[config.mk]
export PLATFORM = ihp-sg13g2
export DESIGN_NAME = step_watchdog
export DESIGN_NICKNAME = d
export VERILOG_FILES = /design/src/rtl/step_watchdog.sv
export SDC_FILE = /design/constraint.sdc
export NUM_CORES = 1
export LEC_CHECK = 0
export BUFFER_PORTS_ARGS = -buffer_cell sg13g2_buf_4
export CORE_ASPECT_RATIO = 1.1
export CORE_UTILIZATION = 48
export DETAILED_ROUTE_END_ITERATION = 8
export PLACE_DENSITY_LB_ADDON = 0.1
export SLEW_MARGIN = 10
export SYNTH_ARGS = -nofsm -noshare
export SYNTH_HDL_FRONTEND = slang
export SYNTH_SLANG_ARGS = --single-unit
[constraint.sdc]
create_clock -name clk -period 1.3 [get_ports clk]
set_input_delay 0.13 -clock clk [delete_from_list [all_inputs] [get_ports clk]]
set_output_delay 0.13 -clock clk [all_outputs]
set_load 0.02 [all_outputs]
[src/rtl/step_watchdog.sv]
// step_watchdog
//   Idle-time monitor for the stepper step/dir outputs. Each channel has an
//   idle counter that saturates at TIMEOUT = HZ*TIMEOUT_S and raises a
//   registered alert. The endstop pin (arm_n, active-low, asynchronous) arms
//   the watchdog. Once armed, an alert on channel WATCH_CH latches a sticky
//   shutdown request. Only clear or rst release that request.
//
// Ports
//   clk, rst      system clock, synchronous active-high reset
//   step, dir     per-channel step/dir from the command block (clk domain)
//   arm_n         asynchronous arm pin, low arms the watchdog
//   clear         one-cycle pulse: leave TRIPPED and restart the idle timers
//   alert         per-channel idle-timeout flag
//   armed         state is ARMED or TRIPPED
//   req_shutdown  state is TRIPPED (sticky)
//   idle_msb      top 8 bits of the watched channel's idle counter (debug)
//   pos           signed per-channel step positions (STEPWATCH_POSITION_EN only)
//
// Build option
//   STEPWATCH_POSITION_EN  adds per-channel position counters and the pos port.
//
// state       | meaning
// ------------+------------------------------------------------
// ST_DISARMED | watching idle time only, no shutdown possible
// ST_ARMED    | endstop seen, alert on WATCH_CH trips shutdown
// ST_TRIPPED  | shutdown requested, held until clear or rst
module step_watchdog #(
  parameter int NSTEPDIR  = 6,
  parameter int HZ        = 48000000,
  parameter int TIMEOUT_S = 10,
  parameter int CNT_BITS  = 32,
  parameter int WATCH_CH  = 5
) (
  input  logic                         clk,
  input  logic                         rst,
  input  logic [NSTEPDIR-1:0]          step,
  input  logic [NSTEPDIR-1:0]          dir,
  input  logic                         arm_n,
  input  logic                         clear,
  output logic [NSTEPDIR-1:0]          alert,
  output logic                         armed,
  output logic                         req_shutdown,
  output logic [7:0]                   idle_msb
`ifdef STEPWATCH_POSITION_EN
  ,
  output logic [NSTEPDIR*CNT_BITS-1:0] pos
`endif
);

  localparam longint TIMEOUT_L = longint'(HZ) * longint'(TIMEOUT_S);
  localparam logic [CNT_BITS-1:0] TIMEOUT = CNT_BITS'(TIMEOUT_L);

  typedef enum logic [1:0] {
    ST_DISARMED = 2'd0,
    ST_ARMED    = 2'd1,
    ST_TRIPPED  = 2'd2
  } state_t;

  state_t state_q, state_d;

  logic                arm_meta_q, arm_s_q;
  logic [NSTEPDIR-1:0] prev_step_q, prev_step_d;
  logic [NSTEPDIR-1:0] edge_det;
  logic [NSTEPDIR-1:0] alert_q, alert_d;
  logic [CNT_BITS-1:0] idle_cnt_q [NSTEPDIR];
  logic [CNT_BITS-1:0] idle_cnt_d [NSTEPDIR];
  logic                armed_q, armed_d;
  logic                req_q, req_d;
  logic [7:0]          idle_msb_q, idle_msb_d;

  // Idle timers: any step edge (either polarity) or clear restarts a channel.
  // An edge in the cycle the counter sits at TIMEOUT suppresses the alert.
  always_comb begin
    edge_det    = step ^ prev_step_q;
    prev_step_d = step;
    alert_d     = '0;
    for (int i = 0; i < NSTEPDIR; i++) begin
      idle_cnt_d[i] = idle_cnt_q[i];
      if (clear || edge_det[i]) begin
        idle_cnt_d[i] = '0;
      end else if (idle_cnt_q[i] != TIMEOUT) begin
        idle_cnt_d[i] = idle_cnt_q[i] + CNT_BITS'(1);
      end
      // clear drops alerts together with the counters so the cycle after
      // clear reads back all-quiet.
      alert_d[i] = !clear && !edge_det[i] && (idle_cnt_q[i] == TIMEOUT);
    end
    idle_msb_d = idle_cnt_q[WATCH_CH][CNT_BITS-1 -: 8];
  end

  // clear takes priority over a trip arriving in the same cycle.
  always_comb begin
    state_d = state_q;
    unique case (state_q)
      ST_DISARMED: if (!clear && !arm_s_q) state_d = ST_ARMED;
      ST_ARMED:    if (alert_q[WATCH_CH]) state_d = clear ? ST_DISARMED : ST_TRIPPED;
      ST_TRIPPED:  if (clear) state_d = ST_DISARMED;
      default:     state_d = ST_DISARMED;
    endcase
    armed_d = (state_d != ST_DISARMED);
    req_d   = (state_d == ST_TRIPPED);
  end

  always_ff @(posedge clk) begin
    if (rst) begin
      state_q     <= ST_DISARMED;
      arm_meta_q  <= 1'b1;
      arm_s_q     <= 1'b1;
      prev_step_q <= '0;
      alert_q     <= '0;
      armed_q     <= 1'b0;
      req_q       <= 1'b0;
      idle_msb_q  <= '0;
      for (int i = 0; i < NSTEPDIR; i++) idle_cnt_q[i] <= '0;
    end else begin
      state_q     <= state_d;
      arm_meta_q  <= arm_n;
      arm_s_q     <= arm_meta_q;
      prev_step_q <= prev_step_d;
      alert_q     <= alert_d;
      armed_q     <= armed_d;
      req_q       <= req_d;
      idle_msb_q  <= idle_msb_d;
      for (int i = 0; i < NSTEPDIR; i++) idle_cnt_q[i] <= idle_cnt_d[i];
    end
  end

  assign alert        = alert_q;
  assign armed        = armed_q;
  assign req_shutdown = req_q;
  assign idle_msb     = idle_msb_q;

`ifdef STEPWATCH_POSITION_EN
  logic [CNT_BITS-1:0] pos_q [NSTEPDIR];
  logic [CNT_BITS-1:0] pos_d [NSTEPDIR];
  logic [NSTEPDIR-1:0] rise;

  // Only rising step edges move the position; the counter wraps freely and
  // is deliberately left alone by clear.
  always_comb begin
    rise = step & ~prev_step_q;
    for (int i = 0; i < NSTEPDIR; i++) begin
      pos_d[i] = pos_q[i];
      if (rise[i]) pos_d[i] = dir[i] ? pos_q[i] + CNT_BITS'(1) : pos_q[i] - CNT_BITS'(1);
    end
  end

  always_ff @(posedge clk) begin
    if (rst) begin
      for (int i = 0; i < NSTEPDIR; i++) pos_q[i] <= '0;
    end else begin
      for (int i = 0; i < NSTEPDIR; i++) pos_q[i] <= pos_d[i];
    end
  end

  for (genvar g = 0; g < NSTEPDIR; g++) begin : g_pos
    assign pos[g*CNT_BITS +: CNT_BITS] = pos_q[g];
  end
`else
  logic unused_dir;
  assign unused_dir = ^dir;
`endif

endmodule

After elaboration in Yosys (flattened, before gate mapping):

Memories as Yosys holds them, arrays and structs flattened.
Cells that the tools add are included.

* add/subtract/negate cells: 6
* eq/ne operators: 15
* mux-type cells: 26
* bitwise logic cells: 7
* reduce and logical (&&, ||, !) cells: 29

Operator list (number)
* $mux 32: 18
* $add 32x1->32 const B: 6
* $eq 32x29->1 const B: 6
* $ne 32x29->1 const B: 6
* $logic_and 1x1->1: 13
* $logic_not 1->1: 8
* $mux 2: 4
* $logic_or 1x1->1: 6
* $or 1x1->1: 6
* $pmux 2 s3: 1
* $xor 6x6->6: 1
* $eq 2x2->1 const B: 2
* $mux 1: 3
* $eq 2x1->1 const B: 1
* $logic_not 2->1: 1
* $reduce_bool 2->1: 1

* flip-flop bits (word level): 26
* memory bits (writable): 192
* bits of input ports: 16
* output and inout port bits: 16
* word-level logic and storage cells: 92
* memories kept: 1

Memory list
* idle_cnt_q: depth 6, bits a word 32, rd ports 6, clocked after Yosys merged registers in 0, write ports 6, line 65 `logic [CNT_BITS-1:0] idle_cnt_q [NSTEPDIR];`

Logic depth before layout (Yosys ltp):

Gate-level depths: netlist (run 1).

* depth in word-level cells: 5
* gate-level depth with buffers: 9
* gate-level depth less buffers: 4

Worst setup path after synthesis (run 1):

Ideal clock, no wire load.

* path type: register to register
* from: mem idle_cnt_q[0][12]
* to: mem idle_cnt_q[0][31]
* library setup time: 0.122 ns
* arrival: 1.055 ns
* required time: 1.178 ns
* setup slack: 0.123 ns
* stages on the path, launching flop included: 6
* path buffers: 1
* clock period less this slack: 1.177 ns
* cell sequence: dfrbpq_1 and3_2 buf_8 nand4_1 nor4_2 mux2_1

RTL lines (line)
* start: declaration: 65

==> impl.org, run 1 <==
** Worst setup path
- The critical path goes through and4_2 > nand4_1 > buf_4 > buf_1 > or3_1 > a21oi_1.
- Type of destination of the critical path :: flip-flop
- Setup Crit Path Kind :: reg -> reg
- Data on the critical path arrives at its endpoint at 1.40 ns.
- Worst EP required :: ~1.5 ns
- Delay of the slowest critical-path stage :: roughly 0.25 ns
- Among all stages on the critical path, the largest delay is contributed by and4_2.
- Kind of start point of the critical path :: flip-flop
- Of all nets on the critical path, the largest fanout is 6.

** Die
- The initialized floorplan defines 58 standard-cell rows.
- Across the placement rows, the number of tap cells is 0.
- Die width :: between 200 and 250 um
- Y dimension of the die :: ~260 um
- DIE AREA :: approximately 62000 um^2
- For this configuration, the core starts out at a cell density of 49.1%.
- Core area :: 44400 um^2
- I/O pin cnt :: 32

** Routing
- First-iteration detailed-routing DRC count :: roughly 430
- Vias per Instance :: 5.59
- Router iterations before antenna repair :: 4
- Post-route DRC :: 0
- Post-DR wirelength/cell :: 19.9 um
- Total Wirelength :: 31200 um
- Total number of vias :: 8759
- In this run the remaining antenna-violating nets after routing total 0.

** Clocking
- Insertion delay of the later-clocked pin in the worst-skew pair :: roughly 0.30 ns
- After clock tree synthesis, the clock-pin slew on the worst setup and hold paths is roughly 0.030 ns.
- Counting every sink on the clock net gives 217.
- TritonCTS built the clock tree.
- The clock passes through at most 3 buffers.
- Number of H-tree levels :: 2
- CTS placed an instance of buf_8 at the clock tree root.
- Total CTS buffers :: 33

** Yosys
- Synthesis produced a netlist whose cell count is 1264.
- Mapped Area :: 21800 um^2
- Sequential cells were found to cover 48.8% of the synthesized design area.
- A synthesized cell averages ~17 um^2.
- After synthesis the netlist holds a flip-flop and latch count of between 200 and 250.
- For this run, the number of Yosys warnings is 1.
- Count of different cell masters after synthesis :: 34

** Power
- Static power due to leakage :: 1.33 uW
- The design draws 14800 uW.
- For this design the ratio of total power to cell area is roughly 590 nW/um^2.
- Largest voltage drop on the vdd net :: approximately 0.017 V

** Timing
- In the finished design, the share of the clock period the worst path needs comes to 93.8%.
- Final TNS setup :: 0 ns
- The max-fanout violation count came to 0.
- Maximum clock frequency :: 820 MHz
- Worst clock skew :: 0.00378 ns
- # setup viols final :: 0
- The max-slew violation total from the final report came to 0.
- The smallest clock period supported by the final layout is computed as 1.22 ns.
- The count of final hold-check violations is 0.
- Measured slew at the worst slew-check pin :: about 0.24 ns
- Measured against its own limit, the worst slew margin works out to between 90 and 100%.

** Status
- Outcome :: completed

** GRT
- Global routing consumed, over all layers together, 6.73% of the routing resources.
- Vias in the first global route :: 8851
- Summed over all layers, the global routing overflow is 0.
- The first global-routing pass estimated 52000 um of wire.
- Antenna violations before repair :: 0
- Pin count of the biggest net entering global routing :: 9

** Finish
- Fill cells in the final layout number 2389.
- The repair_antennas step left the layout with diodes totalling 0.
- Post-synthesis to final-layout area growth :: 14.8%
- For this run, the number of standard cells in the final layout without fillers is 1568.
- Fraction of layout cells with a size suffix above 1 :: under 10%
- Total non-filler cell area in the finished layout :: 25000 um^2
- Number of nets in the final layout :: 1584

** Placed design
- In this run the cell area measured after placement is 23300 um^2.
- Cell count after placement :: 1521
- Detailed placement finished with a half-perimeter wire length of about 23000 um.
- Number of buffer cells added on primary ports :: 25
- The congestion estimate from routability-driven global placement came to about 0.45.

** Worst hold path
- The tightest min-delay check is of the in -> reg type.

** Job
- The tool flagged a number of max-cap violations equal to 0.
[kinds of logic (layout without fill, tap and decap cells)]
family | Yosys count | after routing | share of synthesized area [%]
multiplexers | 56 | 56 | 4.66
buffers and inverters | 164 | 252 | 7.98
XOR/XNOR | 79 | 79 | 5.26
AO/OA/AOI/OAI | 112 | 112 | 4.66
other | 1 | 217 | 0.0333
flip-flops | 217 | 217 | 48.8
AND/OR/NAND/NOR | 635 | 635 | 28.6
[metal layers]
layer	global-route usage (%)	share of wire, %	vias up	wire, um
Metal1	-	-	4920	-
Metal2	17.8	58	3770	17900
Metal3	9.96	41	69	12700
Metal4	0.144	1.7	0	528
Metal5	0	0	-	0
[final cells by class]
cell class / instances / area, um^2 / area share [%]
Clock buffer: 34 / 1430 / 5.73
Timing Repair Buffer: 181 / 1690 / 6.77
Inverter: 36 / 196 / 0.783
Clock inverter: 1 / 5.44 / 0.0218
Sequential cell: 217 / 10600 / 42.5
Multi-Input combinational cell: 882 / 9480 / 37.9
Tie cell: 217 / 1570 / 6.30
[power breakdown]
group,internal [uW],switching [uW]
Sequential,9070,11.2
Combinational,96.6,199
Clock,3500,1880
[critical path: cells and delay by family, from the launching register on]
kind / cells / cell delay, ns
DFF: 1 / 0.22
AOI/OAI and AO/OA: 1 / 0.07
buffers and inverters: 2 / 0.25
and+or+nand+nor: 3 / 0.55
[flip-flops by register name, indices dropped and copies added (netlist names)]
register      cells
alert             6
req_shutdown      1
arm_meta_q        1
idle_cnt_q      192
idle_msb          8
prev_step_q       6
arm_s_q           1
armed             1
state_q           1
[placed cells by master (no fill, tap or decap), types with 6 or more instances in the layout]
master         instances
nand3b_1               6
and2_1                68
buf_16                29
buf_8                  6
or3_1                 44
o21ai_1               57
nor4_1                41
nand3_1               49
nor2b_1               17
a21oi_1               55
buf_1                116
xor2_1                49
or2_1                 10
or4_1                 13
nor2_1               153
nor3_2                15
nor3_1                30
mux2_1                56
nand4_1               65
tiehi                217
and4_1                25
dfrbpq_1             217
inv_1                 37
xnor2_1               30
nor4_2                12
dlygate4sd3_1          7
and3_1                15
nand2_1               61
buf_2                 21
buf_4                 36
[synthesized netlist by cell type, drive strengths merged]
master | count | area [um^2]
a21oi | 55 | 499
nor2 | 154 | 1120
nor4 | 53 | 653
nor2b | 17 | 154
nand2b | 3 | 27.2
nor3 | 45 | 517
or3 | 45 | 572
inv | 36 | 196
or4 | 13 | 189
mux2 | 56 | 1020
buf | 128 | 1540
xnor2 | 30 | 435
or2 | 10 | 90.7
nand2 | 63 | 464
and4 | 27 | 392
tiehi | 1 | 7.26
and2 | 69 | 628
xor2 | 49 | 711
nand3b | 6 | 76.2
and3 | 16 | 203
o21ai | 57 | 517
nand4 | 65 | 708
dfrbpq | 217 | 10600
nand3 | 49 | 445
[final timing paths]
| path | startpoint | endpoint | slack [ns] | cells after the start |
|---|---|---|---|---|
| worst max-delay path | idle_cnt_q[4][2] | idle_cnt_q[4][25] | 0.08 | 6 |
| worst min-delay path | clear | state_q[0] | 0.08 | 4 |
| worst max register to register | idle_cnt_q[4][2] | idle_cnt_q[4][25] | 0.08 | 6 |
| worst min register to register | arm_meta_q | arm_s_q | 0.28 | 1 |
[metrics by stage]
stage / hold WS [ns] / setup slack [ns] / util [%]
after global routing: 0.0637 / -0.000196 / 56.3
after detailed placement: 0.272 / 0.0531 / 52.6
final: 0.0813 / 0.0802 / 56.3
after global placement: 0.273 / 0.0532 / 52.6
after floorplan: 0.220 / 0.123 / -
after CTS: 0.0597 / 0.0400 / 56.1
[what timing repair did]
action,4_1_cts,5_1_grt
hold buffers,7,0
resized for setup,0,13
setup buffers,0,5
hold endpoints to repair,7,0
endpoints found under the setup margin,0,29
(Power assumes the default switching activity.)
==> run 2, diff against run 1 <==
- BUFFER_PORTS_ARGS: -buffer_cell sg13g2_buf_4 -> not set
- CELL_PAD_IN_SITES_DETAIL_PLACEMENT: not set -> 1
- CELL_PAD_IN_SITES_GLOBAL_PLACEMENT: not set -> 2
- CORE_UTILIZATION: 48 -> 44
- DONT_BUFFER_PORTS: not set -> 1
==> impl.org, run 2 (synthesis results as in run 1) <==
** Job
- Max-cap violations in this run came to 0.

** Finish
- Combined area of the multi-input logic cells :: ~9400 um^2
- The post-route netlist has approximately 6.3% of its cells at a drive strength greater than 1.
- Number of nets in the final layout :: 1576
- Sequential standard cell area :: 10600 um^2
- Relative to the synthesized area, the layout overhead comes to 13.6%.
- The register with the most flip-flops in the layout has between 150 and 200 of them.
- Number of cells in the finished layout apart from fillers :: approximately 1600
- The library cells used most frequently in the layout, excluding fill and tap cells, are 217 x dfrbpq_1, 217 x tiehi, 153 x nor2_1.
- Number of diodes added for antenna fixing :: 0
- Register bank with the most flops :: idle_cnt_q
- Counting the fill cells in the layout gives 3218.
- For this run, the share of the core covered by cells in the final layout is 50.7%.

** Die
- During tapcell insertion the tool placed 0 well taps.
- The floorplan has 61 rows.
- Die width :: roughly 250 um
- From bottom edge to top edge, the die measures approximately 270 um.
- DIE AREA :: approximately 66000 um^2
- Core area :: 48800 um^2
- 32 I/O pins were placed.
- Effective utilization at floorplan :: 44.7%

** Routing
- Remaining antenna violation count :: 0
- After detailed routing, the Metal4 layer carries ~190 um of wire.
- Detailed routing placed a total of 14700 um of wire on Metal3.
- After detailed routing, the average wire length per cell comes to 22.9 um.
- For this run, design rule violations remaining after detail routing come to 0.
- First-iteration detailed-routing DRC count :: 360
- For this block, the routed nets add up to 35700 um of wire.
- The first TritonRoute pass finished after 4 iterations.
- Vias per Instance :: 5.62
- Total number of vias :: 8764
- Routed length on Metal2 :: 20800 um

** GRT
- Overflow after GRT :: 0
- Wire length of the first global-routing pass :: 58200 um
- All-Layer GR Usage :: 7.03%
- The via count of the first global-routing pass was 9344.
- The number of antenna violations at the first check in global routing was 0.
- Pin count of the biggest net entering global routing :: 17

** Worst setup path
- Walking the worst path, the cells encountered are nand4_1 > or3_1 > buf_1 > nor4_2 > mux2_1.
- The worst setup path is launched from a flip-flop.
- Worst EP required :: 1.49 ns
- STA classifies the critical path endpoint as a flip-flop.
- Data arrival time of the critical path :: 1.42 ns
- By startpoint and endpoint, the worst setup path is classified as reg -> reg.
- Critical path fanouts, max :: 6
- Delay of the slowest critical-path stage :: 0.27 ns
- Highest-delay cell along the critical path :: or3_1

** Timing
- Max-slew violations :: 0
- Headroom to the max-slew limit :: 89.2%
- Subtracting the final worst setup slack from the clock period gives 1.23 ns.
- Worst clock skew :: 0.00962 ns
- Final TNS setup :: 0 ns
- Worst hold slack across all endpoints :: 0.0202 ns
- The max-fanout violation count came to 0.
- Hold violation total from the final report :: 0
- # setup viols final :: 0
- Setup repair after global routing missed its margin :: false
- Maximum clock frequency :: 810 MHz
- Dividing the final minimum period by the clock period gives 94.9%.
- At the pin with the least slew margin, the transition time is 0.272 ns.

** Status
- Outcome :: completed

** Placed design
- Detailed placement ended at an HPWL of ~26000 um.
- Number of buffer cells added on primary ports :: 0
- In this run, placement finished with an instance count of 1502.
- Routability congestion estimate :: 0.447

** Power
- Static power due to leakage :: approximately 1.5 uW
- Tot Pwr :: 14800 uW
- Power density of the placed cells :: about 600 nW/um^2
- Largest voltage drop on the vdd net :: 0.00760 V

** Clocking
- Total CTS buffers :: 33
- CTS tree :: done
- Number of H-tree levels :: 2
- The longest clock path from root to sink contains 3 buffers.
- Sink count of the clock tree :: approximately 220
- After clock tree synthesis, the clock-pin slew on the worst setup and hold paths is approximately 0.030 ns.
- Insertion delay of the later-clocked pin in the worst-skew pair :: 0.30 ns
- The tree is rooted in a buf_8.

** Worst hold path
- In this run the worst hold path is classified as in -> reg.
## run 2: changes by cell type in the layout (fill, tap and decap cells not counted), sizes merged
cell	change
buf	-10
dlygate4sd3	+2
## run 2: layout make-up
type | count | share of cell area (%)
clock buffers | 34 | 5.79
clock inverters | 1 | 0.0220
inverters | 36 | 0.792
multi-input cells | 882 | 38.1
flip-flops and latches | 217 | 43.0
tie cells | 217 | 6.36
repair buffers | 173 | 5.96
## run 2: through the flow
step,cell area (um^2),setup WS [ns]
after floorplan,23400,0.123
after global placement,23000,0.0385
after detailed placement,23000,-0.00167
after CTS,24600,0.00290
after global routing,24800,0.00196
final,24800,0.0658
## run 2: critical path, delay by kind of cell (launching register included)
kind                   cells  cell delay, ns
DFF                        1            0.20
muxes                      1            0.18
and+or+nand+nor            3            0.60
buffers and inverters      1            0.14
## run 2: layer usage
metal / global-route usage [%] / share of wire, %
Metal2: 18.3 / 58
Metal3: 10.6 / 41
Metal4: 0 / 0.54
Metal5: 0 / 0
## run 2: power breakdown
part	switching (uW)	internal, uW	total, uW
combinational	201	81.3	283
clock	1940	3510	5450
sequential	11.2	9070	9080
## run 2: worst paths after layout
| check | start | slack [ns] | cells after the start | end |
|---|---|---|---|---|
| max | idle_cnt_q[0][10] | 0.07 | 5 | idle_cnt_q[0][31] |
| min | clear | 0.02 | 3 | state_q[0] |
| max reg2reg | idle_cnt_q[0][10] | 0.07 | 5 | idle_cnt_q[0][31] |
| min reg2reg | idle_cnt_q[2][23] | 0.31 | 2 | idle_cnt_q[2][23] |
## run 2: what timing repair did
item,4_1_cts,5_1_grt
resized for setup,0,6
hold endpoints to repair,16,0
cloned,0,0
hold buffers,9,0
setup endpoints to repair,1,48
setup buffers,1,10
pin swaps,1,9
==> run 3, diff against run 2 <==
- CAP_MARGIN: not set -> 20
- CORE_UTILIZATION: 44 -> 45
- CTS_BUF_LIST: not set -> sg13g2_buf_2
==> impl.org, run 3 (synthesis results as in run 1) <==
** Status
- The run finished with clean final reports.

** Die
- DIE AREA :: 65100 um^2
- I/O pin cnt :: 32
- After floorplanning, the core was divided into 60 placement rows.
- Y dimension of the die :: between 200 and 300 um
- Effective utilization at floorplan :: 45.9%
- Die width :: about 240 um
- Core area :: 47500 um^2
- Number of tapcells :: 0

** Placed design
- The congestion estimate from routability-driven global placement came to 0.450.
- Number of buffer cells added on primary ports :: 0
- DPL Wire Length :: around 26000 um
- OpenSTA, run right after detailed placement, puts the worst setup slack at -0.0214 ns.

** Job
- Number of max-capacitance violations reported :: 0

** Timing
- Final period util :: between 90% and 100%
- The max-fanout violation count is 0.
- Hold violation total from the final report :: 0
- Maximum clock frequency :: 789 MHz
- The worst path meets setup with 0.0324 ns of slack.
- The max-slew violation total from the final report came to 0.
- For the pin with the worst max-slew slack, the measured transition is 0.261 ns.
- Worst clock skew :: ~0.034 ns
- Headroom to the max-slew limit :: around nine tenths
- Setup violations remaining at the end of the flow were counted as 0.
- Time the worst path needs with I/O delays and setup :: approximately 1.3 ns
- Setup repair after global routing missed its margin :: true

** Worst setup path
- Startpoint of the worst-slack reg-to-reg timing path :: idle_cnt_q[5][6]
- The critical path is of the reg -> reg type.
- Data arrival time of the critical path :: 1.60 ns
- Critical path fanouts, max :: 8
- The worst setup path is launched from a flip-flop.
- Crit path from :: idle_cnt_q[5][6]
- Data on the critical path is required at its endpoint by 1.63 ns.
- The worst setup path is captured at a flip-flop.

** Clocking
- CTS clk-pin slew, worst paths :: 0.07 ns
- Insertion delay of the later-clocked pin in the worst-skew pair :: 0.46 ns
- Counting the buffers created by CTS gives 62.
- The cell sitting at the root of the clock tree is a buf_2.
- CTS tree :: done
- Number of H-tree levels :: 3
- Maximum buffer depth of the clock tree :: 3
- CTS saw 217 sinks.

** Power
- Share of power burned in the clock network :: 23.3%
- Net Switching :: 1960 uW
- Net switching is 16.2% of the power.
- Static power due to leakage :: roughly 1.4 uW
- Logic pwr share :: between 2 and 2.5%
- Registers are responsible for between 70 and 80% of the overall power.
- Int Pwr :: between 10000 and 15000 uW
- VDD sags by at most 0.00807 V.
- Dividing total power by cell area gives a power density of 497 nW/um^2.

** Finish
- Fill cells in the final layout number 3238.
- The register with the most flip-flops in the layout has 192 of them.
- Post-synthesis to final-layout area growth :: 11.9%
- Fraction of the core area covered by cells at the end of the flow :: 51.4%
- Number of diodes added for antenna fixing :: 0
- The final layout contains 1610 nets.
- Most frequent cells in the layout :: 217 x tiehi, 203 x dfrbpq_1, 153 x nor2_1
- Of the cells placed in the final design, the portion with a size suffix greater than 1 is approximately a tenth.
- Most common cell after layout, fill and taps aside :: tiehi
- Register bank with the most flops :: idle_cnt_q

** GRT
- Overflow after GRT :: 0
- Wire length of the first global-routing pass :: between 60000 and 70000 um
- Entering global routing, the biggest net connects 18 pins.
- The number of antenna violations at the first check in global routing is 0.
- The via count of the first global-routing pass is 9761.
- Global routing used 7.45% of the available tracks across all layers.

** Worst hold path
- Hold/Removal Path Class :: in -> reg
- In this run the most critical hold path is launched from rst.

** Routing
- Dividing the detail-routed wire length by the instance count gives 22.0 um.
- Router iterations before antenna repair :: 4
- Remaining antenna violation count :: 0
- Total number of vias :: 8951
- Vias per Instance :: 5.48
- After detailed routing, the number of remaining DRC violations is 0.
- After the first detailed-routing iteration, the DRC count stood at 371.
- Total Wirelength :: 36000 um
-- run 3: metal layers --
layer / global-route usage [%] / wire [um] / vias up
Metal5: 0 / 0 / -
Metal4: 0 / 82 / 0
Metal2: 19.9 / 21200 / 3935
Metal1: - / - / 4994
Metal3: 11.0 / 14700 / 22
-- run 3: power groups by stage --
stage	Sequential, uW	Combinational (uW)	Clock (uW)
3_5_place_dp	9160	252	0
4_1_cts	9000	285	2880
2_1_floorplan	9150	229	0
3_3_place_gp	9160	247	0
6_report	9010	297	2820
5_1_grt	8980	343	3200
-- run 3: metrics by stage --
step / area (um^2) / total power (uW) / TNS [ns] / hold WS (ns) / cells
floorplan: 23400 / 9380 / 0 / 0.220 / 1480
global placement: 23000 / 9400 / 0 / 0.191 / 1497
detailed placement: 23000 / 9410 / -0.0918 / 0.202 / 1498
CTS: 24200 / 12200 / 0 / 0.0308 / 1624
global route: 24400 / 12500 / -0.0151 / 0.0261 / 1632
finish: 24400 / 12100 / 0 / 0.100 / 1632
-- run 3: path summary, 6_finish.rpt --
check	endpoint	slack (ns)	cells past startpoint
setup / recovery	idle_cnt_q[5][28]	0.03	4
hold / removal	prev_step_q[0]	0.10	2
setup reg to reg	idle_cnt_q[5][28]	0.03	4
hold reg to reg	idle_cnt_q[4][0]	0.30	1
-- run 3: layout make-up --
type	instances	area, um^2	share of cell area (%)
flip-flops and latches	217	10700	43.7
clock inverters	37	210	0.863
tie cells	217	1570	6.46
repair buffers	178	1660	6.82
clock buffers	65	590	2.42
inverters	36	196	0.803
multi-input cells	882	9500	38.9
-- run 3: critical path, stage by stage (launching register included) --
cell and delay [ns]:
dfrbpq_1 0.23, and4_1 0.29, nand2_2 0.20, nor4_1 0.23
mux2_1 0.20
-- run 3: what timing repair did --
action                                 CTS  global route
endpoints found under the hold margin   22             4
gates resized for setup                  1            32
setup endpoints to repair                1            59
pin swaps                                0             8
setup buffers                            0             6
hold buffers                            24             2
